This design was run with modified .lib files in place of the original ASAP7 PDK's. Gate delays, capacitances and power were changed (see the excerpt below), so these are not the results of the original ASAP7. The PDK's .lef, .gds and wire RC files are unchanged.

$ cat config.mk
export PLATFORM = asap7
export DESIGN_NAME = fp_adder_operand_master_flat
export DESIGN_NICKNAME = d
export VERILOG_FILES = /design/src/rtl/fp_adder_operand_master_pkg.sv /design/src/rtl/fp_adder_operand_master_if.sv /design/src/rtl/fp_adder_operand_master_hs_watchdog.sv /design/src/rtl/fp_adder_operand_master.sv /design/src/flat_wrapper.sv
export SDC_FILE = /design/constraint.sdc
export NUM_CORES = 1
export LEC_CHECK = 0
export BUFFER_PORTS_ARGS = -buffer_cell BUFx2_ASAP7_75t_R
export CELL_PAD_IN_SITES_DETAIL_PLACEMENT = 1
export CELL_PAD_IN_SITES_GLOBAL_PLACEMENT = 2
export CORE_MARGIN = 1.5
export CORE_UTILIZATION = 30
export CORNER = TC
export DETAILED_ROUTE_END_ITERATION = 7
export MAX_ROUTING_LAYER = M5
export PLACE_DENSITY_LB_ADDON = 0.1
export SLEW_MARGIN = 20
export SYNTH_ARGS = -nofsm -noshare
export SYNTH_HDL_FRONTEND = slang
export SYNTH_SLANG_ARGS = --single-unit
export TC_NLDM_LIB_FILES = /design/modified/asap7sc7p5t_AO_RVT_TT_nldm_211120.lib /design/modified/asap7sc7p5t_INVBUF_RVT_TT_nldm_220122.lib /design/modified/asap7sc7p5t_OA_RVT_TT_nldm_211120.lib /design/modified/asap7sc7p5t_SIMPLE_RVT_TT_nldm_211120.lib /design/modified/asap7sc7p5t_SEQ_RVT_TT_nldm_220123.lib
$ cat constraint.sdc
# times in ps, capacitances in fF
create_clock -name clk -period 655 [get_ports clk]
set_input_delay 32.75 -clock clk [delete_from_list [all_inputs] [get_ports clk]]
set_output_delay 32.75 -clock clk [all_outputs]
set_load 5 [all_outputs]
$ cat src/rtl/fp_adder_operand_master_pkg.sv
// Shared constants, state encoding and helpers for the FP adder operand master.
package fp_adder_operand_master_pkg;

  localparam logic [63:0] FP_QNAN = 64'hFFF8_0000_0000_0000;
  localparam int unsigned FP_SIGN_BIT = 63;

  typedef enum logic [2:0] {
    IDLE,
    SEND_A,
    SEND_B,
    WAIT_SUM,
    DELIVER
  } fp_master_state_t;

  // Conditionally negate an IEEE-754 double by toggling its sign bit.
  function automatic logic [63:0] fp_flip_sign(input logic [63:0] x, input logic flip);
    logic [63:0] r;
    r = x;
    r[FP_SIGN_BIT] = x[FP_SIGN_BIT] ^ flip;
    return r;
  endfunction

endpackage

$ cat src/rtl/fp_adder_operand_master_if.sv
// Job, adder-operand and result signals of the FP adder operand master.
// master: the operand master itself; slave: the controller/adder environment.
interface fp_adder_operand_master_if #(
  parameter int unsigned TAG_W = 4
) ();

  logic             job_valid;
  logic             job_ready;
  logic [63:0]      job_a;
  logic [63:0]      job_b;
  logic             job_subtract;
  logic [TAG_W-1:0] job_tag;

  logic [63:0]      a;
  logic [63:0]      b;
  logic             a_store_bit;
  logic             b_store_bit;
  logic             a_acknowledgment;
  logic             b_acknowledgment;
  logic [63:0]      sum;
  logic             sum_store_bit;
  logic             sum_acknowledgment;

  logic             result_valid;
  logic             result_ready;
  logic [63:0]      result;
  logic [TAG_W-1:0] result_tag;
  logic             result_timeout;

  modport master (
    input  job_valid, job_a, job_b, job_subtract, job_tag,
    input  a_acknowledgment, b_acknowledgment, sum, sum_store_bit, result_ready,
    output job_ready, a, b, a_store_bit, b_store_bit, sum_acknowledgment,
    output result_valid, result, result_tag, result_timeout
  );

  modport slave (
    output job_valid, job_a, job_b, job_subtract, job_tag,
    output a_acknowledgment, b_acknowledgment, sum, sum_store_bit, result_ready,
    input  job_ready, a, b, a_store_bit, b_store_bit, sum_acknowledgment,
    input  result_valid, result, result_tag, result_timeout
  );

endinterface

$ cat src/rtl/fp_adder_operand_master_hs_watchdog.sv
// Per-job cycle counter; flags the last permitted cycle of a transaction.
module fp_adder_operand_master_hs_watchdog #(
  parameter int unsigned CntW = 9
) (
  input  logic            clk,
  input  logic            rst_n,
  input  logic            clear,
  input  logic            enable,
  input  logic [CntW-1:0] limit,
  output logic            expired
);

  logic [CntW-1:0] count_q;

  // Clear has priority; the count saturates at limit instead of wrapping.
  always_ff @(posedge clk) begin
    if (!rst_n) begin
      count_q <= '0;
    end else if (clear) begin
      count_q <= '0;
    end else if (enable && (count_q != limit)) begin
      count_q <= count_q + CntW'(1);
    end
  end

  // Not gated by enable so the owning FSM can use it without a combinational loop.
  assign expired = (count_q == (limit - CntW'(1)));

endmodule

$ cat src/rtl/fp_adder_operand_master.sv
// Initiator of the FP adder store/acknowledge handshake: sends A then B, collects
// SUM and hands the result plus tag back to the controller. Stalls are aborted
// by a watchdog that returns a quiet NaN.
module fp_adder_operand_master
  import fp_adder_operand_master_pkg::*;
#(
  parameter int unsigned TAG_W          = 4,
  parameter int unsigned TIMEOUT_CYCLES = 256
) (
  input logic                        clk,
  input logic                        rst_n,
  fp_adder_operand_master_if.master  bus
);

  localparam int unsigned CntW = $clog2(TIMEOUT_CYCLES) + 1;

  fp_master_state_t state_q, state_d;
  logic [63:0]      a_q, a_d, b_q, b_d, result_q, result_d;
  logic [TAG_W-1:0] tag_q, tag_d;
  logic             a_stb_q, a_stb_d, b_stb_q, b_stb_d, sum_ack_q, sum_ack_d;
  logic             rv_q, rv_d, tmo_q, tmo_d, job_ready_q, job_ready_d;
  logic             wd_clear, wd_enable, wd_expired, abort;

  fp_adder_operand_master_hs_watchdog #(
    .CntW (CntW)
  ) u_watchdog (
    .clk     (clk),
    .rst_n   (rst_n),
    .clear   (wd_clear),
    .enable  (wd_enable),
    .limit   (CntW'(TIMEOUT_CYCLES)),
    .expired (wd_expired)
  );

  // Next-state and registered-output decode; a transfer beats a same-edge timeout.
  always_comb begin
    state_d   = state_q;
    a_d       = a_q;
    b_d       = b_q;
    tag_d     = tag_q;
    a_stb_d   = a_stb_q;
    b_stb_d   = b_stb_q;
    sum_ack_d = sum_ack_q;
    rv_d      = rv_q;
    result_d  = result_q;
    tmo_d     = tmo_q;
    wd_clear  = 1'b0;
    wd_enable = 1'b0;
    abort     = 1'b0;

    unique case (state_q)
      IDLE: begin
        if (bus.job_valid && job_ready_q) begin
          a_d      = bus.job_a;
          b_d      = fp_flip_sign(bus.job_b, bus.job_subtract);
          tag_d    = bus.job_tag;
          a_stb_d  = 1'b1;
          wd_clear = 1'b1;
          state_d  = SEND_A;
        end
      end
      SEND_A: begin
        wd_enable = 1'b1;
        if (a_stb_q && bus.a_acknowledgment) begin
          a_stb_d = 1'b0;
          b_stb_d = 1'b1;
          state_d = SEND_B;
        end else begin
          abort = wd_expired;
        end
      end
      SEND_B: begin
        wd_enable = 1'b1;
        if (b_stb_q && bus.b_acknowledgment) begin
          b_stb_d   = 1'b0;
          sum_ack_d = 1'b1;
          state_d   = WAIT_SUM;
        end else begin
          abort = wd_expired;
        end
      end
      WAIT_SUM: begin
        wd_enable = 1'b1;
        if (bus.sum_store_bit && sum_ack_q) begin
          result_d  = bus.sum;
          tmo_d     = 1'b0;
          sum_ack_d = 1'b0;
          rv_d      = 1'b1;
          state_d   = DELIVER;
        end else begin
          abort = wd_expired;
        end
      end
      DELIVER: begin
        if (bus.result_ready) begin
          rv_d    = 1'b0;
          state_d = IDLE;
        end
      end
      default: state_d = IDLE;
    endcase

    if (abort) begin
      a_stb_d   = 1'b0;
      b_stb_d   = 1'b0;
      sum_ack_d = 1'b0;
      result_d  = FP_QNAN;
      tmo_d     = 1'b1;
      rv_d      = 1'b1;
      state_d   = DELIVER;
    end

    // Registered so that every output, including job_ready, reads 0 under reset.
    job_ready_d = (state_d == IDLE);
  end

  // FSM state register.
  always_ff @(posedge clk) begin
    if (!rst_n) begin
      state_q <= IDLE;
    end else begin
      state_q <= state_d;
    end
  end

  // Operand, result and handshake registers.
  always_ff @(posedge clk) begin
    if (!rst_n) begin
      a_q         <= '0;
      b_q         <= '0;
      tag_q       <= '0;
      a_stb_q     <= 1'b0;
      b_stb_q     <= 1'b0;
      sum_ack_q   <= 1'b0;
      rv_q        <= 1'b0;
      result_q    <= '0;
      tmo_q       <= 1'b0;
      job_ready_q <= 1'b0;
    end else begin
      a_q         <= a_d;
      b_q         <= b_d;
      tag_q       <= tag_d;
      a_stb_q     <= a_stb_d;
      b_stb_q     <= b_stb_d;
      sum_ack_q   <= sum_ack_d;
      rv_q        <= rv_d;
      result_q    <= result_d;
      tmo_q       <= tmo_d;
      job_ready_q <= job_ready_d;
    end
  end

  assign bus.job_ready          = job_ready_q;
  assign bus.a                  = a_q;
  assign bus.b                  = b_q;
  assign bus.a_store_bit        = a_stb_q;
  assign bus.b_store_bit        = b_stb_q;
  assign bus.sum_acknowledgment = sum_ack_q;
  assign bus.result_valid       = rv_q;
  assign bus.result             = result_q;
  assign bus.result_tag         = tag_q;
  assign bus.result_timeout     = tmo_q;

endmodule

$ cat src/flat_wrapper.sv
// flat-port wrapper written by rule: the top's interface ports become plain ports
module fp_adder_operand_master_flat import fp_adder_operand_master_pkg::*;
#(
  parameter int unsigned TAG_W          = 4,
  parameter int unsigned TIMEOUT_CYCLES = 256
)
  (clk, rst_n, bus_job_valid, bus_job_a, bus_job_b, bus_job_subtract, bus_job_tag, bus_a_acknowledgment, bus_b_acknowledgment, bus_sum, bus_sum_store_bit, bus_result_ready, bus_job_ready, bus_a, bus_b, bus_a_store_bit, bus_b_store_bit, bus_sum_acknowledgment, bus_result_valid, bus_result, bus_result_tag, bus_result_timeout);
  fp_adder_operand_master_if #(.TAG_W(TAG_W)) bus_i ();
  input logic clk;
  input logic rst_n;
  input wire logic [$bits(bus_i.job_valid)-1:0] bus_job_valid;
  input wire logic [$bits(bus_i.job_a)-1:0] bus_job_a;
  input wire logic [$bits(bus_i.job_b)-1:0] bus_job_b;
  input wire logic [$bits(bus_i.job_subtract)-1:0] bus_job_subtract;
  input wire logic [$bits(bus_i.job_tag)-1:0] bus_job_tag;
  input wire logic [$bits(bus_i.a_acknowledgment)-1:0] bus_a_acknowledgment;
  input wire logic [$bits(bus_i.b_acknowledgment)-1:0] bus_b_acknowledgment;
  input wire logic [$bits(bus_i.sum)-1:0] bus_sum;
  input wire logic [$bits(bus_i.sum_store_bit)-1:0] bus_sum_store_bit;
  input wire logic [$bits(bus_i.result_ready)-1:0] bus_result_ready;
  output wire logic [$bits(bus_i.job_ready)-1:0] bus_job_ready;
  output wire logic [$bits(bus_i.a)-1:0] bus_a;
  output wire logic [$bits(bus_i.b)-1:0] bus_b;
  output wire logic [$bits(bus_i.a_store_bit)-1:0] bus_a_store_bit;
  output wire logic [$bits(bus_i.b_store_bit)-1:0] bus_b_store_bit;
  output wire logic [$bits(bus_i.sum_acknowledgment)-1:0] bus_sum_acknowledgment;
  output wire logic [$bits(bus_i.result_valid)-1:0] bus_result_valid;
  output wire logic [$bits(bus_i.result)-1:0] bus_result;
  output wire logic [$bits(bus_i.result_tag)-1:0] bus_result_tag;
  output wire logic [$bits(bus_i.result_timeout)-1:0] bus_result_timeout;
  assign bus_i.job_valid = bus_job_valid;
  assign bus_i.job_a = bus_job_a;
  assign bus_i.job_b = bus_job_b;
  assign bus_i.job_subtract = bus_job_subtract;
  assign bus_i.job_tag = bus_job_tag;
  assign bus_i.a_acknowledgment = bus_a_acknowledgment;
  assign bus_i.b_acknowledgment = bus_b_acknowledgment;
  assign bus_i.sum = bus_sum;
  assign bus_i.sum_store_bit = bus_sum_store_bit;
  assign bus_i.result_ready = bus_result_ready;
  assign bus_job_ready = bus_i.job_ready;
  assign bus_a = bus_i.a;
  assign bus_b = bus_i.b;
  assign bus_a_store_bit = bus_i.a_store_bit;
  assign bus_b_store_bit = bus_i.b_store_bit;
  assign bus_sum_acknowledgment = bus_i.sum_acknowledgment;
  assign bus_result_valid = bus_i.result_valid;
  assign bus_result = bus_i.result;
  assign bus_result_tag = bus_i.result_tag;
  assign bus_result_timeout = bus_i.result_timeout;
  fp_adder_operand_master #(.TAG_W(TAG_W), .TIMEOUT_CYCLES(TIMEOUT_CYCLES)) u_core (.clk(clk), .rst_n(rst_n), .bus(bus_i));
endmodule
$ cat asap7_excerpts/config.mk
# From asap7/config.mk (excerpt)
# A value set with ?= is a default, which the design's own settings replace.
export DONT_USE_CELLS          = *x1p*_ASAP7* *xp*_ASAP7*
export DONT_USE_CELLS          += SDF* ICG*
export IO_PLACER_H             ?= M4
export IO_PLACER_V             ?= M5
export MIN_ROUTING_LAYER       ?= M2
export MIN_CLK_ROUTING_LAYER   ?= M4
export MAX_ROUTING_LAYER       ?= M7
$ cat asap7_excerpts/tech.lef
# From asap7/lef/asap7_tech_1x_201209.lef (excerpt)
LAYER M1
  TYPE ROUTING ;
  DIRECTION VERTICAL ;
  PITCH 0.036 ;
  WIDTH 0.018 ;
END M1
LAYER M2
  TYPE ROUTING ;
  DIRECTION HORIZONTAL ;
  WIDTH 0.018 ;
  PITCH 0.045 0.036 ;
END M2
LAYER M3
  TYPE ROUTING ;
  DIRECTION VERTICAL ;
  PITCH 0.036 ;
  WIDTH 0.018 ;
END M3
LAYER M4
  TYPE ROUTING ;
  DIRECTION HORIZONTAL ;
  PITCH 0.048 ;
  WIDTH 0.024 ;
END M4
LAYER M5
  TYPE ROUTING ;
  DIRECTION VERTICAL ;
  PITCH 0.048 ;
  WIDTH 0.024 ;
END M5
LAYER M6
  TYPE ROUTING ;
  DIRECTION HORIZONTAL ;
  PITCH 0.064 ;
  WIDTH 0.032 ;
END M6
LAYER M7
  TYPE ROUTING ;
  DIRECTION VERTICAL ;
  PITCH 0.064 ;
  WIDTH 0.032 ;
  TYPE ROUTING ;
  DIRECTION VERTICAL ;
END M7
# From asap7/lef/asap7sc7p5t_28_R_1x_220121a.lef (excerpt)
SITE asap7sc7p5t
  CLASS CORE ;
  SIZE 0.054 BY 0.270 ;
END asap7sc7p5t
$ cat asap7_excerpts/setRC.tcl
# From asap7/setRC.tcl (excerpt)
# kohm/um and fF/um, for estimates until the routed wires are extracted.
set_layer_rc -layer M2 -resistance 4.62311E-02 -capacitance 1.84542E-01
set_layer_rc -layer M3 -resistance 3.63251E-02 -capacitance 1.53955E-01
set_layer_rc -layer M4 -resistance 2.03083E-02 -capacitance 1.89434E-01
set_layer_rc -layer M5 -resistance 1.93005E-02 -capacitance 1.71593E-01
set_layer_rc -layer M6 -resistance 1.18619E-02 -capacitance 1.76146E-01
set_layer_rc -layer M7 -resistance 1.25311E-02 -capacitance 1.47030E-01
set_wire_rc -signal -resistance 3.23151E-02 -capacitance 1.73323E-01
set_wire_rc -clock -resistance 5.13971E-02 -capacitance 1.44549E-01
$ cat asap7_excerpts/modified/cells.lib
/* Modified .lib (not the original ASAP7 values) */
/* An excerpt, not the whole library; the values are the modified ones that the flow read. Cells:
   for some kinds of gate, the type with the most instances after synthesis of the first run. Some
   cells of the worst setup path after layout of the first run are included. Some of that path's
   arcs have their delay table, with only the index points near the path's slews and loads. Of an
   arc's conditions, only those that set its delay on the path are kept. Further tables are
   examples, with their first few index points only. All files have the units and conditions of the
   first. Other cells, attributes and tables are omitted. */
/* /design/modified/asap7sc7p5t_AO_RVT_TT_nldm_211120.lib (modified) */
library (asap7sc7p5t_AO_RVT_TT_nldm_211120) {
  delay_model : table_lookup;
  capacitive_load_unit (1,ff);
  leakage_power_unit : "1pW";
  time_unit : "1ps";
  voltage_unit : "1V";
  input_threshold_pct_fall : 50;
  input_threshold_pct_rise : 50;
  nom_voltage : 0.7;
  output_threshold_pct_fall : 50;
  output_threshold_pct_rise : 50;
  slew_lower_threshold_pct_fall : 10;
  slew_lower_threshold_pct_rise : 10;
  slew_upper_threshold_pct_fall : 90;
  slew_upper_threshold_pct_rise : 90;
  lu_table_template (delay_template_7x7_x1) {
    variable_1 : input_net_transition;
    variable_2 : total_output_net_capacitance;
  }
  cell (AOI22x1_ASAP7_75t_R) {
    area : 0.1458;
    leakage_power () {
      value : 229.245;
    }
    pin (Y) {
      direction : output;
      function : "(!A1 * !B1) + (!A1 * !B2) + (!A2 * !B1) + (!A2 * !B2)";
      timing () {
        related_pin : "A1";
        timing_sense : negative_unate;
        timing_type : combinational;
        cell_rise (delay_template_7x7_x1) {
          index_1 ("5, 10, 20");
          index_2 ("0.72, 1.44");
          values ( \
            "21.0841, 26.1861", \
            "23.8368, 28.8147", \
            "29.6787, 34.692" \
          );
        }
      }
    }
    pin (A1) {
      direction : input;
      capacitance : 1.49975;
      rise_capacitance : 1.49975;
      fall_capacitance : 1.47517;
    }
    pin (A2) {
      direction : input;
      capacitance : 1.68766;
      rise_capacitance : 1.68757;
      fall_capacitance : 1.68766;
    }
    pin (B1) {
      direction : input;
      capacitance : 1.36844;
      rise_capacitance : 1.36844;
      fall_capacitance : 1.36712;
    }
    pin (B2) {
      direction : input;
      capacitance : 1.56989;
      rise_capacitance : 1.55028;
      fall_capacitance : 1.56989;
    }
  }
}
/* /design/modified/asap7sc7p5t_INVBUF_RVT_TT_nldm_220122.lib (modified) */
library (asap7sc7p5t_INVBUF_RVT_TT_nldm_211120) {
  lu_table_template (delay_template_7x7_x1) {
    variable_1 : input_net_transition;
    variable_2 : total_output_net_capacitance;
  }
  cell (BUFx24_ASAP7_75t_R) {
    area : 0.4374;
    pin (Y) {
      direction : output;
      function : "A";
      timing () {
        related_pin : "A";
        timing_sense : positive_unate;
        timing_type : combinational;
        cell_fall (delay_template_7x7_x1) {
          index_1 ("40, 80");
          index_2 ("23.04, 46.08");
          values ( \
            "59.7676, 67.44", \
            "76.882, 84.8388" \
          );
        }
      }
    }
    pin (A) {
      direction : input;
      capacitance : 3.33737;
      rise_capacitance : 3.33669;
      fall_capacitance : 3.33737;
    }
  }
  cell (BUFx2_ASAP7_75t_R) {
    area : 0.0729;
    leakage_power () {
      value : 223.739;
    }
    pin (Y) {
      direction : output;
      function : "A";
    }
    pin (A) {
      direction : input;
      capacitance : 0.758676;
      rise_capacitance : 0.758676;
      fall_capacitance : 0.758607;
    }
  }
  cell (INVx1_ASAP7_75t_R) {
    area : 0.04374;
    leakage_power () {
      value : 73.6687;
    }
    pin (Y) {
      direction : output;
      function : "!A";
    }
    pin (A) {
      direction : input;
      capacitance : 0.77491;
      rise_capacitance : 0.77491;
      fall_capacitance : 0.774559;
    }
  }
  cell (INVx2_ASAP7_75t_R) {
    area : 0.05832;
    pin (Y) {
      direction : output;
      function : "!A";
      timing () {
        related_pin : "A";
        timing_sense : negative_unate;
        timing_type : combinational;
        cell_fall (delay_template_7x7_x1) {
          index_1 ("80, 160, 320");
          index_2 ("1.44, 2.88, 5.76, 11.52");
          values ( \
            "30.2485, 42.1472, 60.0585, 86.0568", \
            "38.9949, 55.4526, 79.8709, 115.528", \
            "49.2316, 71.6369, 105.958, 155.564" \
          );
        }
      }
    }
    pin (A) {
      direction : input;
      capacitance : 1.49101;
      rise_capacitance : 1.49101;
      fall_capacitance : 1.48951;
    }
  }
}
/* /design/modified/asap7sc7p5t_OA_RVT_TT_nldm_211120.lib (modified) */
library (asap7sc7p5t_OA_RVT_TT_nldm_211120) {
  lu_table_template (delay_template_7x7_x1) {
    variable_1 : input_net_transition;
    variable_2 : total_output_net_capacitance;
  }
  power_lut_template (power_template_7x7_x1) {
    variable_1 : input_transition_time;
    variable_2 : total_output_net_capacitance;
  }
  cell (OA211x2_ASAP7_75t_R) {
    area : 0.11664;
    leakage_power () {
      value : 199.642;
    }
    pin (Y) {
      direction : output;
      function : "(A1 * B * C) + (A2 * B * C)";
      timing () {
        related_pin : "C";
        timing_sense : positive_unate;
        timing_type : combinational;
        when : "(A1 * !A2 * B)";
        cell_rise (delay_template_7x7_x1) {
          index_1 ("20, 40");
          index_2 ("1.44, 2.88");
          values ( \
            "46.7455, 53.1695", \
            "51.7703, 58.2186" \
          );
        }
      }
      internal_power () {
        related_pin : "C";
        when : "(!A1 * A2 * B)";
        rise_power (power_template_7x7_x1) {
          index_1 ("5, 10");
          index_2 ("1.44, 2.88");
          values ( \
            "0.164206, 0.1696", \
            "0.162486, 0.168001" \
          );
        }
      }
    }
    pin (A1) {
      direction : input;
      capacitance : 0.527139;
      rise_capacitance : 0.521773;
      fall_capacitance : 0.527139;
    }
    pin (A2) {
      direction : input;
      capacitance : 0.558261;
      rise_capacitance : 0.557983;
      fall_capacitance : 0.558261;
    }
    pin (B) {
      direction : input;
      capacitance : 0.425317;
      rise_capacitance : 0.425317;
      fall_capacitance : 0.418553;
    }
    pin (C) {
      direction : input;
      capacitance : 0.43681;
      rise_capacitance : 0.43681;
      fall_capacitance : 0.427524;
    }
  }
}
/* /design/modified/asap7sc7p5t_SIMPLE_RVT_TT_nldm_211120.lib (modified) */
library (asap7sc7p5t_SIMPLE_RVT_TT_nldm_211120) {
  lu_table_template (delay_template_7x7_x1) {
    variable_1 : input_net_transition;
    variable_2 : total_output_net_capacitance;
  }
  power_lut_template (power_template_7x7_x1) {
    variable_1 : input_transition_time;
    variable_2 : total_output_net_capacitance;
  }
  cell (AND2x2_ASAP7_75t_R) {
    area : 0.08748;
    leakage_power () {
      value : 194.722;
    }
    pin (Y) {
      direction : output;
      function : "(A * B)";
      timing () {
        related_pin : "A";
        timing_sense : positive_unate;
        timing_type : combinational;
        cell_rise (delay_template_7x7_x1) {
          index_1 ("5, 10");
          index_2 ("1.44, 2.88, 5.76");
          values ( \
            "31.3946, 37.1837, 47.2418", \
            "33.3515, 39.1232, 49.22" \
          );
        }
      }
    }
    pin (A) {
      direction : input;
      capacitance : 0.517159;
      rise_capacitance : 0.517159;
      fall_capacitance : 0.50301;
    }
    pin (B) {
      direction : input;
      capacitance : 0.563165;
      rise_capacitance : 0.562847;
      fall_capacitance : 0.563165;
    }
  }
  cell (NAND2x1_ASAP7_75t_R) {
    area : 0.08748;
    leakage_power () {
      value : 203.455;
    }
    pin (Y) {
      direction : output;
      function : "(!A) + (!B)";
      timing () {
        related_pin : "B";
        timing_sense : negative_unate;
        timing_type : combinational;
        cell_rise (delay_template_7x7_x1) {
          index_1 ("20, 40, 80, 160");
          index_2 ("0.72, 1.44, 2.88");
          values ( \
            "15.4377, 19.4647, 26.2757", \
            "20.62, 26.1143, 34.668", \
            "28.0171, 35.6079, 47.1958", \
            "38.8556, 49.058, 64.986" \
          );
        }
      }
      internal_power () {
        related_pin : "B";
        rise_power (power_template_7x7_x1) {
          index_1 ("5, 10");
          index_2 ("0.72, 1.44, 2.88");
          values ( \
            "0.174506, 0.181447, 0.18707", \
            "0.16764, 0.173079, 0.17937" \
          );
        }
      }
    }
    pin (A) {
      direction : input;
      capacitance : 1.0694;
      rise_capacitance : 1.0694;
      fall_capacitance : 1.03029;
    }
    pin (B) {
      direction : input;
      capacitance : 1.06956;
      rise_capacitance : 1.06795;
      fall_capacitance : 1.06956;
    }
  }
  cell (NOR3x1_ASAP7_75t_R) {
    area : 0.16038;
    leakage_power () {
      value : 216.415;
    }
    pin (Y) {
      direction : output;
      function : "(!A * !B * !C)";
      timing () {
        related_pin : "A";
        timing_sense : negative_unate;
        timing_type : combinational;
        cell_rise (delay_template_7x7_x1) {
          index_1 ("5, 10, 20");
          index_2 ("0.72, 1.44");
          values ( \
            "12.4622, 16.5255", \
            "14.2937, 18.4698", \
            "17.5534, 22.3558" \
          );
        }
      }
    }
    pin (A) {
      direction : input;
      capacitance : 1.69743;
      rise_capacitance : 1.69743;
      fall_capacitance : 1.69346;
    }
    pin (B) {
      direction : input;
      capacitance : 1.64889;
      rise_capacitance : 1.58279;
      fall_capacitance : 1.64889;
    }
    pin (C) {
      direction : input;
      capacitance : 1.59341;
      rise_capacitance : 1.52033;
      fall_capacitance : 1.59341;
    }
  }
  cell (OR4x1_ASAP7_75t_R) {
    area : 0.10206;
    leakage_power () {
      value : 127.911;
    }
    pin (Y) {
      direction : output;
      function : "(A) + (B) + (C) + (D)";
    }
    pin (A) {
      direction : input;
      capacitance : 0.846568;
      rise_capacitance : 0.846568;
      fall_capacitance : 0.841347;
    }
    pin (B) {
      direction : input;
      capacitance : 0.783634;
      rise_capacitance : 0.768325;
      fall_capacitance : 0.783634;
    }
    pin (C) {
      direction : input;
      capacitance : 0.777843;
      rise_capacitance : 0.762581;
      fall_capacitance : 0.777843;
    }
    pin (D) {
      direction : input;
      capacitance : 0.805469;
      rise_capacitance : 0.787805;
      fall_capacitance : 0.805469;
    }
  }
  cell (OR5x1_ASAP7_75t_R) {
    area : 0.11664;
    pin (Y) {
      direction : output;
      function : "(A) + (B) + (C) + (D) + (E)";
      timing () {
        related_pin : "B";
        timing_sense : positive_unate;
        timing_type : combinational;
        cell_fall (delay_template_7x7_x1) {
          index_1 ("20, 40, 80, 160");
          index_2 ("2.88, 5.76, 11.52");
          values ( \
            "70.7365, 85.9323, 112.214", \
            "76.2656, 91.4546, 117.765", \
            "86.7583, 102.229, 128.658", \
            "101.705, 117.533, 144.454" \
          );
        }
      }
    }
    pin (A) {
      direction : input;
      capacitance : 0.733659;
      rise_capacitance : 0.733659;
      fall_capacitance : 0.731722;
    }
    pin (B) {
      direction : input;
      capacitance : 0.666927;
      rise_capacitance : 0.650582;
      fall_capacitance : 0.666927;
    }
    pin (C) {
      direction : input;
      capacitance : 0.664569;
      rise_capacitance : 0.647754;
      fall_capacitance : 0.664569;
    }
    pin (D) {
      direction : input;
      capacitance : 0.665463;
      rise_capacitance : 0.648998;
      fall_capacitance : 0.665463;
    }
    pin (E) {
      direction : input;
      capacitance : 0.71844;
      rise_capacitance : 0.700783;
      fall_capacitance : 0.71844;
    }
  }
  cell (XOR2x2_ASAP7_75t_R) {
    area : 0.16038;
    leakage_power () {
      value : 346.978;
    }
    pin (Y) {
      direction : output;
      function : "(A * !B) + (!A * B)";
      timing () {
        related_pin : "A";
        timing_sense : positive_unate;
        timing_type : combinational;
        when : "!B";
        cell_rise (delay_template_7x7_x1) {
          index_1 ("5, 10");
          index_2 ("1.44, 2.88, 5.76");
          values ( \
            "39.8674, 46.6287, 58.2165", \
            "41.9551, 48.7118, 60.2995" \
          );
        }
      }
    }
    pin (A) {
      direction : input;
      capacitance : 1.05896;
      rise_capacitance : 0.965019;
      fall_capacitance : 1.05896;
    }
    pin (B) {
      direction : input;
      capacitance : 1.11784;
      rise_capacitance : 1.11784;
      fall_capacitance : 1.10899;
    }
  }
}
/* /design/modified/asap7sc7p5t_SEQ_RVT_TT_nldm_220123.lib (modified) */
library (asap7sc7p5t_SEQ_RVT_TT_nldm_220123) {
  lu_table_template (delay_template_7x7) {
    variable_1 : input_net_transition;
    variable_2 : total_output_net_capacitance;
  }
  power_lut_template (passive_power_template_7x1) {
    variable_1 : input_transition_time;
  }
  cell (DFFHQNx1_ASAP7_75t_R) {
    area : 0.2916;
    leakage_power () {
      value : 516.908;
    }
    pin (QN) {
      direction : output;
      function : "IQN";
      timing () {
        related_pin : "CLK";
        timing_sense : non_unate;
        timing_type : rising_edge;
        cell_rise (delay_template_7x7) {
          index_1 ("20, 40");
          index_2 ("5.76, 11.52, 23.04");
          values ( \
            "147.408, 192.077, 278.359", \
            "157.622, 202.317, 288.569" \
          );
        }
      }
    }
    pin (CLK) {
      direction : input;
      capacitance : 0.560188;
      rise_capacitance : 0.559871;
      fall_capacitance : 0.560188;
      internal_power () {
        when : "(!D * !QN)";
        fall_power (passive_power_template_7x1) {
          index_1 ("5, 10, 20");
          values ( \
            "0.355779, 0.353651, 0.349994" \
          );
        }
      }
    }
    pin (D) {
      direction : input;
      capacitance : 0.65941;
      rise_capacitance : 0.65941;
      fall_capacitance : 0.655733;
    }
    ff (IQN,IQNN) {
      clocked_on : "CLK";
      next_state : "!D";
    }
  }
}
The following results are with the modified .lib, not the original.
# After elaboration in Yosys (flattened, before gate mapping)

Index checks and enable logic that the tools add are counted.

Bits in registers: 214
Latch bits: 0
Bits in writable memories: 0
Bits in read-only memories: 0
Bits of input ports: 204
Output and inout bits: 202
Word-level logic and storage cells: 83
Memories kept: 0

$add $sub $neg: 1
Multiply operators: 0
Div/mod/pow operators: 0
Order comparisons: 0
Eq/ne operators: 12
Shift operators: 0
Mux-type cells: 32
Bitwise gates (word level): 2
Reductions and logical operators: 23

Operators with widths:

| cell                                                | count |
|---|---|
| two-way mux 64 bit                                  | 3 |
| two-way mux 3 bit                                   | 6 |
| two-way mux 1 bit                                   | 17 |
| one-hot mux 3 bit (5 select lines)                  | 1 |
| AND reduction 3 bit                                 | 4 |
| nonzero test 2 bit                                  | 5 |
| adder 9 x 1 -> 9 bit, second input constant         | 1 |
| equality test 9 x 8 -> 1 bit, second input constant | 1 |
| != test 9 bit, second input constant                | 1 |
| != test 2 x 1 -> 1 bit, second input constant       | 4 |
| one-hot mux 1 bit (2 select lines)                  | 4 |
| equality test 3 x 2 -> 1 bit, second input constant | 2 |
| logical NOT 3 bit                                   | 2 |
| AND reduction 2 bit                                 | 3 |
| logical AND 1 bit                                   | 5 |
| OR reduction 2 bit                                  | 2 |
| equality test 3 x 1 -> 1 bit, second input constant | 1 |
| equality test 3 bit, second input constant          | 1 |
| != test 3 x 1 -> 1 bit, second input constant       | 1 |
| != test 3 x 2 -> 1 bit, second input constant       | 1 |
| one-hot mux 1 bit (3 select lines)                  | 1 |
| nonzero test 3 bit                                  | 1 |
| OR reduction 3 bit                                  | 1 |
| inverter 1 bit                                      | 1 |
| bitwise XOR 1 bit                                   | 1 |

# Logic depth before layout (Yosys ltp)

Gate-level depths: netlist of the first run.

Depth in word-level cells: 5
Gate-level depth with buffers: 8

# Modules after synthesis

Synthesis of the first run repeated with hierarchy kept, for this count alone.

Cells, all modules: 1,021
Area total of the unflattened synthesis: 131.205 um^2

By module, submodules not included:

| module                              | instances | cells each | area each (um^2) | seq. area each (um^2) |
|---|---|---|---|---|
| fp_adder_operand_master             | 1         | 927        | 119.483          | 59.778 |
| fp_adder_operand_master_hs_watchdog | 1         | 94         | 11.722           | 2.624 |

# Worst setup path before layout of the first run

No wires, ideal clock.

Path type: register to register
Start point: register u_core.state_q[1]
End point: register u_core.result_q[43] (netlist: u_core.bus.result[43])
Data arrival time: 503.5 ps
Data required time: 614.8 ps
Setup slack: 111.2 ps
Stages on the path, launching flop included: 9
Clock period less this slack: 543.8 ps
Cell sequence: DFFHQNx1 > INVx3 > AND3x4 > BUFx6f > AOI221x1 > OA21x2 > BUFx12f > BUFx12f > OA211x2

Word-level cells in the longest chain between the ends: 3
Elaborated cells between the ends (all ways): 6

Ends and longest elaborated chain:

| element                                                                      | line                           | RTL |
|---|---|---|
| start, declared                                                              | fp_adder_operand_master.sv:17  | `fp_master_state_t state_q, state_d;` |
| start signal, assigned                                                       | fp_adder_operand_master.sv:122 | `state_q <= state_d;` |
| equality test 3 x 2 -> 1 bit or equality test 3 x 1 -> 1 bit (tied branches) | fp_adder_operand_master.sv:51  | `unique case (state_q)` |
| one-hot mux 1 bit (3 select lines)                                           | fp_adder_operand_master.sv:51  |  |
| OR reduction 2 bit (no source line)                                          | -                              |  |
| end signal, assigned                                                         | fp_adder_operand_master.sv:147 | `result_q <= result_d;` |
| end, declared                                                                | fp_adder_operand_master.sv:18  | `logic [63:0] a_q, a_d, b_q, b_d, result_q, result_d;` |

Parallel ways exist; a longest one is shown, timed or not.
A chain may end at the register's enable or synchronous reset.

# Worst setup path in the final report of the first run

Start point: register u_core.state_q[2]
End point: register u_core.result_q[20] (netlist: u_core.bus.result[20])

Same word-level chain as after synthesis.

# The excerpt's cells in the synthesized netlist of the first run

Instances and area:

| cell type        | count | total area (um^2) |
|---|---|---|
| DFFHQNx1         | 214   | 62.402 |
| INVx1            | 210   | 9.185 |
| NAND2x1          | 201   | 17.583 |
| OA211x2          | 185   | 21.578 |
| BUFx2            | 59    | 4.301 |
| AND2x2           | 12    | 1.050 |
| OR4x1            | 5     | 0.510 |
| XOR2x2           | 4     | 0.642 |
| AOI22x1          | 3     | 0.437 |
| NOR3x1           | 2     | 0.321 |
| OR5x1            | 2     | 0.233 |
| INVx2            | 1     | 0.058 |
| other types (21) | 72    | 8.733 |
| total            | 970   | 127.036 |

# Worst setup path after layout of the first run, arc by arc

With extracted wires. A load is pins plus wire; the timer also models wire resistance, so a delay can differ from the table's value at that load.

Path type: register to register
Launch clock arrival: 165.3 ps

Arc by arc:

| cell type | pins      | edge in and out | input wire delay (ps) | input slew (ps) | fanout | load capacitance (fF) | cell delay (ps) | arrival at the output (ps) |
|---|---|---|---|---|---|---|---|---|
| DFFHQNx1  | CLK -> QN | rise -> rise    | 0.0                   | 29.6            | 6      | 5.80                  | 152.4           | 317.7 |
| INVx2     | A -> Y    | rise -> fall    | 0.5                   | 117.9           | 4      | 3.43                  | 52.3            | 370.5 |
| OR5x1     | B -> Y    | fall -> fall    | 0.2                   | 64.4            | 2      | 3.52                  | 86.0            | 456.7 |
| BUFx6f    | A -> Y    | fall -> fall    | 0.1                   | 49.1            | 15     | 16.67                 | 55.1            | 511.9 |
| BUFx24    | A -> Y    | fall -> fall    | 1.4                   | 40.3            | 36     | 35.94                 | 59.5            | 572.9 |
| BUFx24    | A -> Y    | fall -> fall    | 14.1                  | 58.4            | 41     | 38.51                 | 69.3            | 656.3 |
| NAND2x1   | B -> Y    | fall -> rise    | 10.4                  | 52.4            | 1      | 0.65                  | 22.3            | 689.0 |
| OA211x2   | C -> Y    | rise -> rise    | 0.0                   | 26.8            | 1      | 1.12                  | 47.0            | 736.0 |
| BUFx2     | A -> Y    | rise -> rise    | 0.1                   | 21.0            | 1      | 1.04                  | 31.9            | 768.1 |

Data arrival time: 768.2 ps
Data required time: 790.9 ps
Setup slack: 22.7 ps

The following results are with the modified .lib, not the original.
==> results of run 1 <==
layout by cell type, fill, tap and decap left out, types with 5 or more instances in the layout:
cell type  netlist  routed
OA21x2          29      29
BUFx2           59    1086
NAND2x1        201     201
DFFHQNx1       214     214
AND3x1           6       6
BUFx8            0      25
OR4x1            5       5
BUFx3            2       6
OA211x2        185     185
INVx1          210     210
BUFx6f           2      18
AND2x2          12      12
layer usage:
| metal | vias to the layer above | wire length, um | track usage |
|---|---|---|---|
| M1 | 5213 | - | - |
| M2 | 6652 | 1680 | 0.172 |
| M3 | 706 | 2100 | 0.150 |
| M4 | 252 | 495 | 0.0492 |
| M5 | 0 | 328 | 0.0448 |
| M6 | 0 | 0 | - |
| M7 | - | 0 | - |
flip-flops by register name, summed over array words and instances (netlist names):
name	flops
u_core.bus.a	64
u_core.bus.b	64
u_core.bus.result	64
u_core.u_watchdog.count_q	9
u_core.bus.result_tag	4
u_core.state_q	3
u_core.bus.a_store_bit	1
u_core.bus.b_store_bit	1
u_core.bus.job_ready	1
u_core.bus.result_timeout	1
u_core.bus.result_valid	1
u_core.bus.sum_acknowledgment	1
cell type report:
cell class              count  area share
well taps                 150      0.0205
flip-flops and latches    214       0.293
repair buffers           1101       0.386
multi-input cells         474       0.229
clock buffers              40      0.0268
inverters                 213      0.0441
power groups by stage:
stage | clock, mW | sequential (mW) | combinational (mW)
after floorplan | 0 | 0.288 | 0.118
after global placement | 0 | 0.289 | 0.162
after detailed placement | 0 | 0.289 | 0.162
after CTS | 0.261 | 0.279 | 0.189
after global routing | 0.274 | 0.281 | 0.233
final | 0.254 | 0.280 | 0.221
stage by stage:
stage	util	instance area [um^2]	std cells	total power, mW	worst slack, ps
global placement	0.379	157	1478	0.451	81.1
detailed placement	0.379	157	1478	0.452	79.2
global route	0.513	213	2192	0.788	5.44
floorplan	-	127	970	0.406	111
finish	0.513	213	2192	0.755	22.7
CTS	0.446	185	1824	0.729	33.5
worst max-delay path: stages (launching register included):
cell and delay (ps):
DFFHQNx1 152, INVx2 52, OR5x1 86, BUFx6f 55, BUFx24 60, BUFx24 69, NAND2x1 22, OA211x2 47
BUFx2 32
worst min path at each step:
| stage | start | to | slack, ps | cells after the start |
|---|---|---|---|---|
| after floorplan | bus_sum_store_bit | u_core.bus.sum_acknowledgment$_SDFFE_PP0P_ | 58 | 2 |
| after global placement | bus_sum[4] | u_core.bus.result[4]$_SDFFE_PP0P_ | 88 | 2 |
| after detailed placement | bus_sum[39] | u_core.bus.result[39]$_SDFFE_PP0P_ | 89 | 2 |
| after CTS | bus_job_b[27] | u_core.bus.b[27]$_SDFFE_PN0P_ | -100 | 2 |
| after global routing | bus_sum[29] | u_core.bus.result[29]$_SDFFE_PP0P_ | -51 | 4 |
| final | bus_sum[29] | u_core.bus.result[29]$_SDFFE_PP0P_ | -33 | 4 |
kinds of logic (layout without fill, tap and decap cells):
group	count (synthesis)	count (layout)
AND/OR/NAND/NOR	243	243
AO/OA/AOI/OAI	225	225
flip-flops	214	214
buffers and inverters	282	1354
XOR/XNOR	6	6
what timing repair did:
| item | 4_1_cts | 5_1_grt |
|---|---|---|
| hold endpoints to repair | 205 | 205 |
| hold buffers | 306 | 366 |
| setup endpoints to repair | 0 | 0 |
| setup buffers | 0 | 0 |
| resized for setup | 0 | 0 |
cells in the mapped netlist, types with 4 or more instances:
master      n  share of area
OR4x1       5         0.0040
AND3x1      6         0.0041
OA21x2     29          0.023
OA211x2   185           0.17
XOR2x2      4         0.0050
OR3x1       4         0.0028
AND2x2     12         0.0083
BUFx12f     6          0.012
DFFHQNx1  214           0.49
NAND2x1   201           0.14
BUFx2      59          0.034
INVx1     210          0.072
AND4x1      4         0.0032
==> results.sh, run 1 <==
export IMPL_run_status="complete, but fails checks"
export IMPL_violations="negative hold slack"
export IMPL_crit_path_max_fanout=41
export IMPL_design_final_nets=2231
export IMPL_timing_critical_path_to_type="register"
export IMPL_cp_required_ps=791
export IMPL_drt_pre_antenna_iters=4
export IMPL_synth_comb_area_leader="compound AO/OA/AOI/OAI gates"
export IMPL_netlist_area_um2=127
export IMPL_startpoint="u_core.state_q[2]$_SDFF_PN0_"
export IMPL_syn_avg_cell_area_um2=0.131
export IMPL_async_set_reset_flop_share_out_of_synthesis=0
export IMPL_cts_inserted_buffers=23
export IMPL_drc=0
export IMPL_clock_root_buffer="BUFx4"
export IMPL_die_h_um=23.6
export IMPL_detailedPlacementHpwl_um=2800
export IMPL_cts_htree_levels=1
export IMPL_first_global_vias=11017
export IMPL_pin_count_of_the_biggest_net_entering_global_routing=102
export IMPL_arrival_ps=768
export IMPL_num_io_pins=406
export IMPL_layout_worst_path_cycle_share=0.965
export IMPL_yosys_warnings=1
export IMPL_max_cap_violations=0
export IMPL_hold_crit_class="input pin to register"
export IMPL_rsz0062_at_grt="false"
export IMPL_layout_filler_cells=3202
export IMPL_io_buffers=405
export IMPL_finalSetupTns_ps=0
export IMPL_yosys_area_share_simple=0.173
export IMPL_maximum_root_to_sink_buffer_count=3
export IMPL_ff2ff_setup_slack_ps=23
export IMPL_groute_usage_overall=0.109
export IMPL_syn_nets=1174
export IMPL_starting_density_of_the_core=0.306
export IMPL_regToRegEndpoint="u_core.bus.result[20]$_SDFFE_PP0P_"
export IMPL_combined_area_of_the_multi_input_logic_cells_um2=48.9
export IMPL_die_area_um2=556
export IMPL_tightestPinTransition_ps=202
export IMPL_ys_seq_elements=214
export IMPL_timing_setup_critical_path_class="register to register"
export IMPL_detailedRoute_firstIterationViolations=226
export IMPL_core_area_um2=416
export IMPL_dr_total_vias=12823
export IMPL_globalRouteOverflowTotal=0
export IMPL_insertedDiodeCount=0
export IMPL_vdd_ir_drop_max_v=0.00127
export IMPL_cellInternalPower_mw=0.443
export IMPL_timing_reg2reg_worst_path_depth=8
export IMPL_seqPwrFrac=0.371
export IMPL_synth_cells=970
export IMPL_slew_headroom=0.369
export IMPL_p_leak_nw=377
export IMPL_post_drt_wl_per_cell_um=2.10
export IMPL_power_clock_fraction=0.336
export IMPL_place_congestion=0.599
export IMPL_area_growth_synth_to_final_pct=67.7
export IMPL_route_final_wire_length_um=4600
export IMPL_swShare=0.412
export IMPL_fp_row_count=75
export IMPL_synthXorXnorAreaFrac=0.00757
export IMPL_cts_tree="done"
export IMPL_yosys_cell_types_count=33
export IMPL_setup_viol=0
export IMPL_clock_skew_ps=14.1
export IMPL_seq_cell_area_um2=62.4
export IMPL_hold_viol=91
export IMPL_power_switching_mw=0.311
export IMPL_slew_violations=0
export IMPL_share_of_the_synthesized_area_in_compound_gates_ao_oa_aoi_oai=0.204
export IMPL_cts_clk_slew_worst_paths_ps=30
export IMPL_fmax_mhz=1580
export IMPL_synth_main_ff_cell="DFFHQNx1"
export IMPL_avgViaCountPerCell=5.85
export IMPL_p_per_area_mw_per_mm2=3540
export IMPL_die_w_um=23.6
export IMPL_worst_setup_path_endpoint="u_core.bus.result[20]$_SDFFE_PP0P_"
export IMPL_seq_area_frac_synth=0.491
export IMPL_final_hold_worst_slack_ps=-33.5
export IMPL_synthAdderAreaFrac=0
export IMPL_cts_num_sinks=214
export IMPL_startpoint_type="register"
export IMPL_clk_latency_ps=165
export IMPL_min_period_ps=632
export IMPL_drive_gt1_frac=0.676
export IMPL_rr_startpoint="u_core.state_q[2]$_SDFF_PN0_"
export IMPL_antenna_left=0
export IMPL_combPwrFrac=0.293
export IMPL_grt_first_pass_wirelength_um=5980
(Power assumes the default switching activity.)
==> run 2, diff against run 1 <==
PLACE_DENSITY = 0.84   (was default)
PLACE_DENSITY_LB_ADDON = default   (was 0.1)
The following results are with the modified .lib, not the original.
==> run 2 against run 1 <==
Final cell count is 0.64% lower. Hold slack better by 23 ps. The run still ends with negative hold slack unresolved. Cell area shrank 0.73%. Critical endpoint is now u_core.bus.b[32]$_SDFFE_PN0P_. Power grew 1.6%. Non-clock buffer count fell by 14. Die area unchanged.
==> results.sh, run 2 (synthesis results as in run 1) <==
export IMPL_pin_count_of_the_biggest_net_entering_global_routing=102
export IMPL_run_status="complete, but fails checks"
export IMPL_rsz0062_at_grt="false"
export IMPL_die_h_um=23.6
export IMPL_setup_viol=0
export IMPL_fmax_mhz=1560
export IMPL_num_io_pins=406
export IMPL_p_per_area_mw_per_mm2=3630
export IMPL_final_hold_worst_slack_ps=-10.4
export IMPL_startpoint="u_core.state_q[1]$_SDFF_PN0_"
export IMPL_slew_violations=0
export IMPL_cts_hold_fix_buffers=303
export IMPL_io_buffers=405
export IMPL_postCtsResizedCells=0
export IMPL_regToRegEndpoint="u_core.bus.b[32]$_SDFFE_PN0P_"
export IMPL_cpPeakStageDelay_ps=168
export IMPL_hold_viol=125
export IMPL_globalRouteOverflowTotal=0
export IMPL_worst_hold_path_endpoint="u_core.bus.a[6]$_SDFFE_PN0P_"
export IMPL_avgViaCountPerCell=6.00
export IMPL_most_common_cell_after_layout_fill_and_taps_aside="BUFx2"
export IMPL_max_cap_violations=0
export IMPL_insertedDiodeCount=0
export IMPL_timing_setup_critical_path_class="register to register"
export IMPL_design_final_nets=2217
export IMPL_cts_clk_slew_worst_paths_ps=32
export IMPL_antenna_left=0
export IMPL_fp_row_count=75
export IMPL_cp_required_ps=793
export IMPL_maximum_root_to_sink_buffer_count=3
export IMPL_post_drt_wl_per_cell_um=2.35
export IMPL_hold_crit_class="input pin to register"
export IMPL_ff2ff_setup_slack_ps=15
export IMPL_postCtsSetupRepairBufs=0
export IMPL_drive_gt1_frac=0.674
export IMPL_core_area_um2=416
export IMPL_drt_pre_antenna_iters=6
export IMPL_hold_path_startpoint="bus_job_a[6]"
export IMPL_worst_path_dominant_cell_family="simple AND/OR/NAND/NOR gates"
export IMPL_clock_skew_ps=13.9
export IMPL_groute_usage_overall=0.113
export IMPL_detailedPlacementHpwl_um=2760
export IMPL_dr_total_vias=13075
export IMPL_critPathBufInv=3
export IMPL_starting_density_of_the_core=0.306
export IMPL_die_area_um2=556
export IMPL_finalSetupTns_ps=0
export IMPL_p_leak_nw=373
export IMPL_cts_htree_levels=1
export IMPL_timing_reg2reg_worst_path_depth=7
export IMPL_cts_num_sinks=214
export IMPL_grt_first_pass_wirelength_um=6220
export IMPL_tightestPinTransition_ps=209
export IMPL_vdd_ir_drop_max_v=0.00137
export IMPL_startpoint_type="register"
export IMPL_layout_filler_cells=3122
export IMPL_area_growth_synth_to_final_pct=66.5
export IMPL_most_common_layout_cells="1,076 x BUFx2, 214 x DFFHQNx1, 210 x INVx1"
export IMPL_arrival_ps=778
export IMPL_rr_startpoint="u_core.state_q[1]$_SDFF_PN0_"
export IMPL_min_period_ps=640
export IMPL_first_global_vias=11340
export IMPL_detailedRoute_firstIterationViolations=287
export IMPL_path_cells="NAND2x1, OR4x1, BUFx24, BUFx24, NAND2x1, OA211x2, BUFx2"
export IMPL_clock_root_buffer="BUFx4"
export IMPL_holdPathStages=5
export IMPL_die_w_um=23.6
export IMPL_cts_tree="done"
export IMPL_layout_worst_path_cycle_share=0.978
export IMPL_crit_slowest_cell="DFFHQNx1"
export IMPL_clk_latency_ps=167
export IMPL_violations="negative hold slack"
export IMPL_place_congestion=0.610
export IMPL_cts_inserted_buffers=23
export IMPL_drc=0
export IMPL_slew_headroom=0.346
export IMPL_route_final_wire_length_um=5120
export IMPL_timing_critical_path_to_type="register"
export IMPL_crit_path_max_fanout=95
[run 2: how the worst max path moves through the flow]
stage | end | slack (ps) | cells after the start
floorplan | u_core.bus.result[43]$_SDFFE_PP0P_ | 111 | 8
global placement | u_core.bus.result_valid$_SDFFE_PN0P_ | 85 | 5
detailed placement | u_core.bus.result_valid$_SDFFE_PN0P_ | 80 | 5
CTS | u_core.bus.result[37]$_SDFFE_PP0P_ | 50 | 7
global route | u_core.bus.result[59]$_SDFFE_PN0P_ | 4 | 8
finish | u_core.bus.b[32]$_SDFFE_PN0P_ | 15 | 7
[run 2: worst register-to-register path, stage delays in order, from the launching register on]
cell      delay [ps]
DFFHQNx1         168
NAND2x1           54
OR4x1             87
BUFx24            65
BUFx24            58
NAND2x1           89
OA211x2           56
BUFx2             35
[run 2: layout make-up]
type                       count  area, um^2  area share
clock buffer                  37        5.66      0.0267
inverter                     213        9.40      0.0445
tap                          150        4.37      0.0207
sequential                   214        62.4       0.295
timing repair buffer        1087        80.5       0.381
multi-input combinational    474        48.9       0.231
clock inverter                 3       0.233     0.00110
[run 2: metrics by stage]
stage | std cells | total power [mW] | util | area, um^2 | setup WS [ps]
floorplan | 970 | 0.406 | - | 127 | 111
global placement | 1470 | 0.449 | 0.377 | 157 | 84.8
detailed placement | 1470 | 0.450 | 0.377 | 157 | 80.1
CTS | 1813 | 0.731 | 0.444 | 185 | 50.3
global route | 2178 | 0.794 | 0.509 | 211 | 4.47
finish | 2178 | 0.767 | 0.509 | 211 | 14.6
[run 2: layer usage]
layer / track usage / routed length, um / vias up
M7: - / 0 / -
M6: - / 0 / 0
M1: - / - / 5185
M4: 0.0477 / 439 / 325
M3: 0.179 / 2730 / 722
M2: 0.152 / 1570 / 6843
M5: 0.0486 / 389 / 0
[run 2: report_power, final]
part | internal (mW) | total, mW | switching [mW]
Sequential | 0.260 | 0.281 | 0.0205
Clock | 0.0966 | 0.262 | 0.166
Combinational | 0.0885 | 0.224 | 0.135
==> run 3, diff against run 2 <==
ABC_CLOCK_PERIOD_IN_PS = 630   (was default)
CORE_MARGIN = 1   (was 1.5)
clock period = 630 ps   (was 655 ps; I/O delays follow)
The following results are with the modified .lib, not the original.
==> run 3 against run 2 <==
The run still ends with negative hold slack unresolved. Critical path depth unchanged. Sequential cell count did not move. Cell area about the same. Via count up 0.57%. Sequential share of layout area hardly changed. Fmax grew 4.3%. Hold slack got worse by 24 ps. Global-route usage increased by 0.54 points. Non-clock buffer count grew 3. Clock-buffer cell count is the same. Critical endpoint is now u_core.bus.result[39]$_SDFFE_PP0P_. Largest power group unchanged.
==> results.sh, run 3 (synthesis results as in run 1) <==
export IMPL_run_status="complete, but fails checks"
export IMPL_violations="negative hold slack"
export IMPL_min_period_ps=614
export IMPL_finalSetupTns_ps=0
export IMPL_drive_gt1_frac=0.675
export IMPL_rsz0062_at_grt="false"
export IMPL_cts_tree="done"
export IMPL_most_common_cell_after_layout_fill_and_taps_aside="BUFx2"
export IMPL_place_congestion=0.609
export IMPL_fp_row_count=75
export IMPL_total_power_mw=0.789
export IMPL_avgViaCountPerCell=6.04
export IMPL_startpoint_type="register"
export IMPL_first_global_vias=11430
export IMPL_clock_skew_ps=10.8
export IMPL_power_clock_fraction=0.336
export IMPL_die_area_um2=510
export IMPL_cts_htree_levels=1
export IMPL_tightestPinTransition_ps=179
export IMPL_drc=0
export IMPL_arrival_ps=772
export IMPL_vdd_ir_drop_max_v=0.00164
export IMPL_die_h_um=22.6
export IMPL_post_drt_wl_per_cell_um=2.33
export IMPL_groute_usage_overall=0.119
export IMPL_worst_setup_path_endpoint="u_core.bus.result[39]$_SDFFE_PP0P_"
export IMPL_timing_reg2reg_worst_path_depth=7
export IMPL_rr_startpoint="u_core.state_q[0]$_SDFF_PN0_"
export IMPL_postLayoutCoreUtil=0.509
export IMPL_seqPwrFrac=0.370
export IMPL_cts_clk_slew_worst_paths_ps=29
export IMPL_timing_critical_path_to_type="register"
export IMPL_crit_path_max_fanout=53
export IMPL_final_hold_worst_slack_ps=-34.0
export IMPL_swShare=0.416
export IMPL_hold_crit_class="input pin to register"
export IMPL_dp_cells=1474
export IMPL_max_cap_violations=0
export IMPL_clk_latency_ps=162
export IMPL_detailedPlacementHpwl_um=2580
export IMPL_final_cell_count_no_fill=2178
export IMPL_io_buffers=405
export IMPL_startpoint="u_core.state_q[0]$_SDFF_PN0_"
export IMPL_clock_root_buffer="BUFx4"
export IMPL_area_growth_synth_to_final_pct=66.5
export IMPL_starting_density_of_the_core=0.306
export IMPL_antenna_left=0
export IMPL_cts_inserted_buffers=23
export IMPL_num_io_pins=406
export IMPL_route_final_wire_length_um=5070
export IMPL_setup_viol=0
export IMPL_power_switching_mw=0.328
export IMPL_p_per_area_mw_per_mm2=3730
export IMPL_combPwrFrac=0.294
export IMPL_design_final_nets=2220
export IMPL_grt_first_pass_wirelength_um=5960
export IMPL_most_common_layout_cells="1,076 x BUFx2, 212 x DFFHQNx1, 210 x INVx1"
export IMPL_dr_total_vias=13149
export IMPL_regToRegEndpoint="u_core.bus.result[39]$_SDFFE_PP0P_"
export IMPL_cts_num_sinks=214
export IMPL_die_w_um=22.6
export IMPL_slew_headroom=0.440
export IMPL_slew_violations=0
export IMPL_drt_pre_antenna_iters=3
export IMPL_cellInternalPower_mw=0.461
export IMPL_cp_required_ps=788
export IMPL_p_leak_nw=374
export IMPL_ff2ff_setup_slack_ps=16
export IMPL_fmax_mhz=1630
export IMPL_layout_worst_path_cycle_share=0.975
export IMPL_hold_viol=97
export IMPL_timing_setup_critical_path_class="register to register"
export IMPL_pin_count_of_the_biggest_net_entering_global_routing=101
export IMPL_maximum_root_to_sink_buffer_count=3
export IMPL_insertedDiodeCount=0
export IMPL_core_area_um2=416
export IMPL_detailedRoute_firstIterationViolations=283
export IMPL_globalRouteOverflowTotal=0
[run 3: cell types whose count changed in the layout (fill, tap and decap cells not counted), sizes merged]
cell  before   now
BUF     1124  1127
INV      216   213
[run 3: critical path: stages, from the launching register on]
cell and delay [ps]:
DFFHQNx2 156, INVx4 44, AND3x2 71, AOI221x1 60, OA21x2 69, BUFx6f 56, OA211x2 100, BUFx2 36
[run 3: timing repair]
item | CTS | global route
hold buffers | 303 | 364
gates resized for setup | 0 | 2
setup endpoints to repair | 0 | 39
endpoints found under the hold margin | 205 | 205
setup buffers | 0 | 0
[run 3: metrics by stage]
stage               instance area (um^2)  worst slack, ps
finish                               212             15.8
global route                         212             2.41
CTS                                  185             23.6
detailed placement                   157             62.1
global placement                     157             69.1
floorplan                            127             86.2
[run 3: how the worst min path moves through the flow]
stage	startpoint	to	slack, ps	depth (start not counted)
6_report	bus_sum[11]	u_core.bus.result[11]$_SDFFE_PP0P_	-34	4
4_1_cts	bus_sum[47]	u_core.bus.result[47]$_SDFFE_PP0P_	-99	2
3_5_place_dp	bus_sum[17]	u_core.bus.result[17]$_SDFFE_PP0P_	87	2
5_1_grt	bus_sum[41]	u_core.bus.result[41]$_SDFFE_PP0P_	-51	4
2_1_floorplan	bus_sum_store_bit	u_core.bus.sum_acknowledgment$_SDFFE_PP0P_	57	2
3_3_place_gp	bus_sum[17]	u_core.bus.result[17]$_SDFFE_PP0P_	87	2
[run 3: final cells by class]
class / instances / area (um^2)
clock buffers: 37 / 5.66
fillers: 3088 / 204
repair buffers: 1090 / 80.8
inverters: 213 / 9.40
well taps: 150 / 4.37
multi-input cells: 474 / 48.9
flip-flops and latches: 214 / 62.4
[run 3: power groups by stage]
stage	Combinational, mW	Clock, mW	Sequential [mW]
2_1_floorplan	0.122	0	0.299
3_3_place_gp	0.166	0	0.301
3_5_place_dp	0.167	0	0.301
4_1_cts	0.192	0.267	0.290
5_1_grt	0.243	0.281	0.293
6_report	0.232	0.265	0.292
[run 3: per-layer routing]
layer  GRT usage  routed length [um]  up-vias
M1             -                   -     5188
M4        0.0389                 409      314
M2         0.167                1550     6937
M6             -                   0        0
M3         0.190                2740      710
M5        0.0500                 369        0
M7             -                   0        -
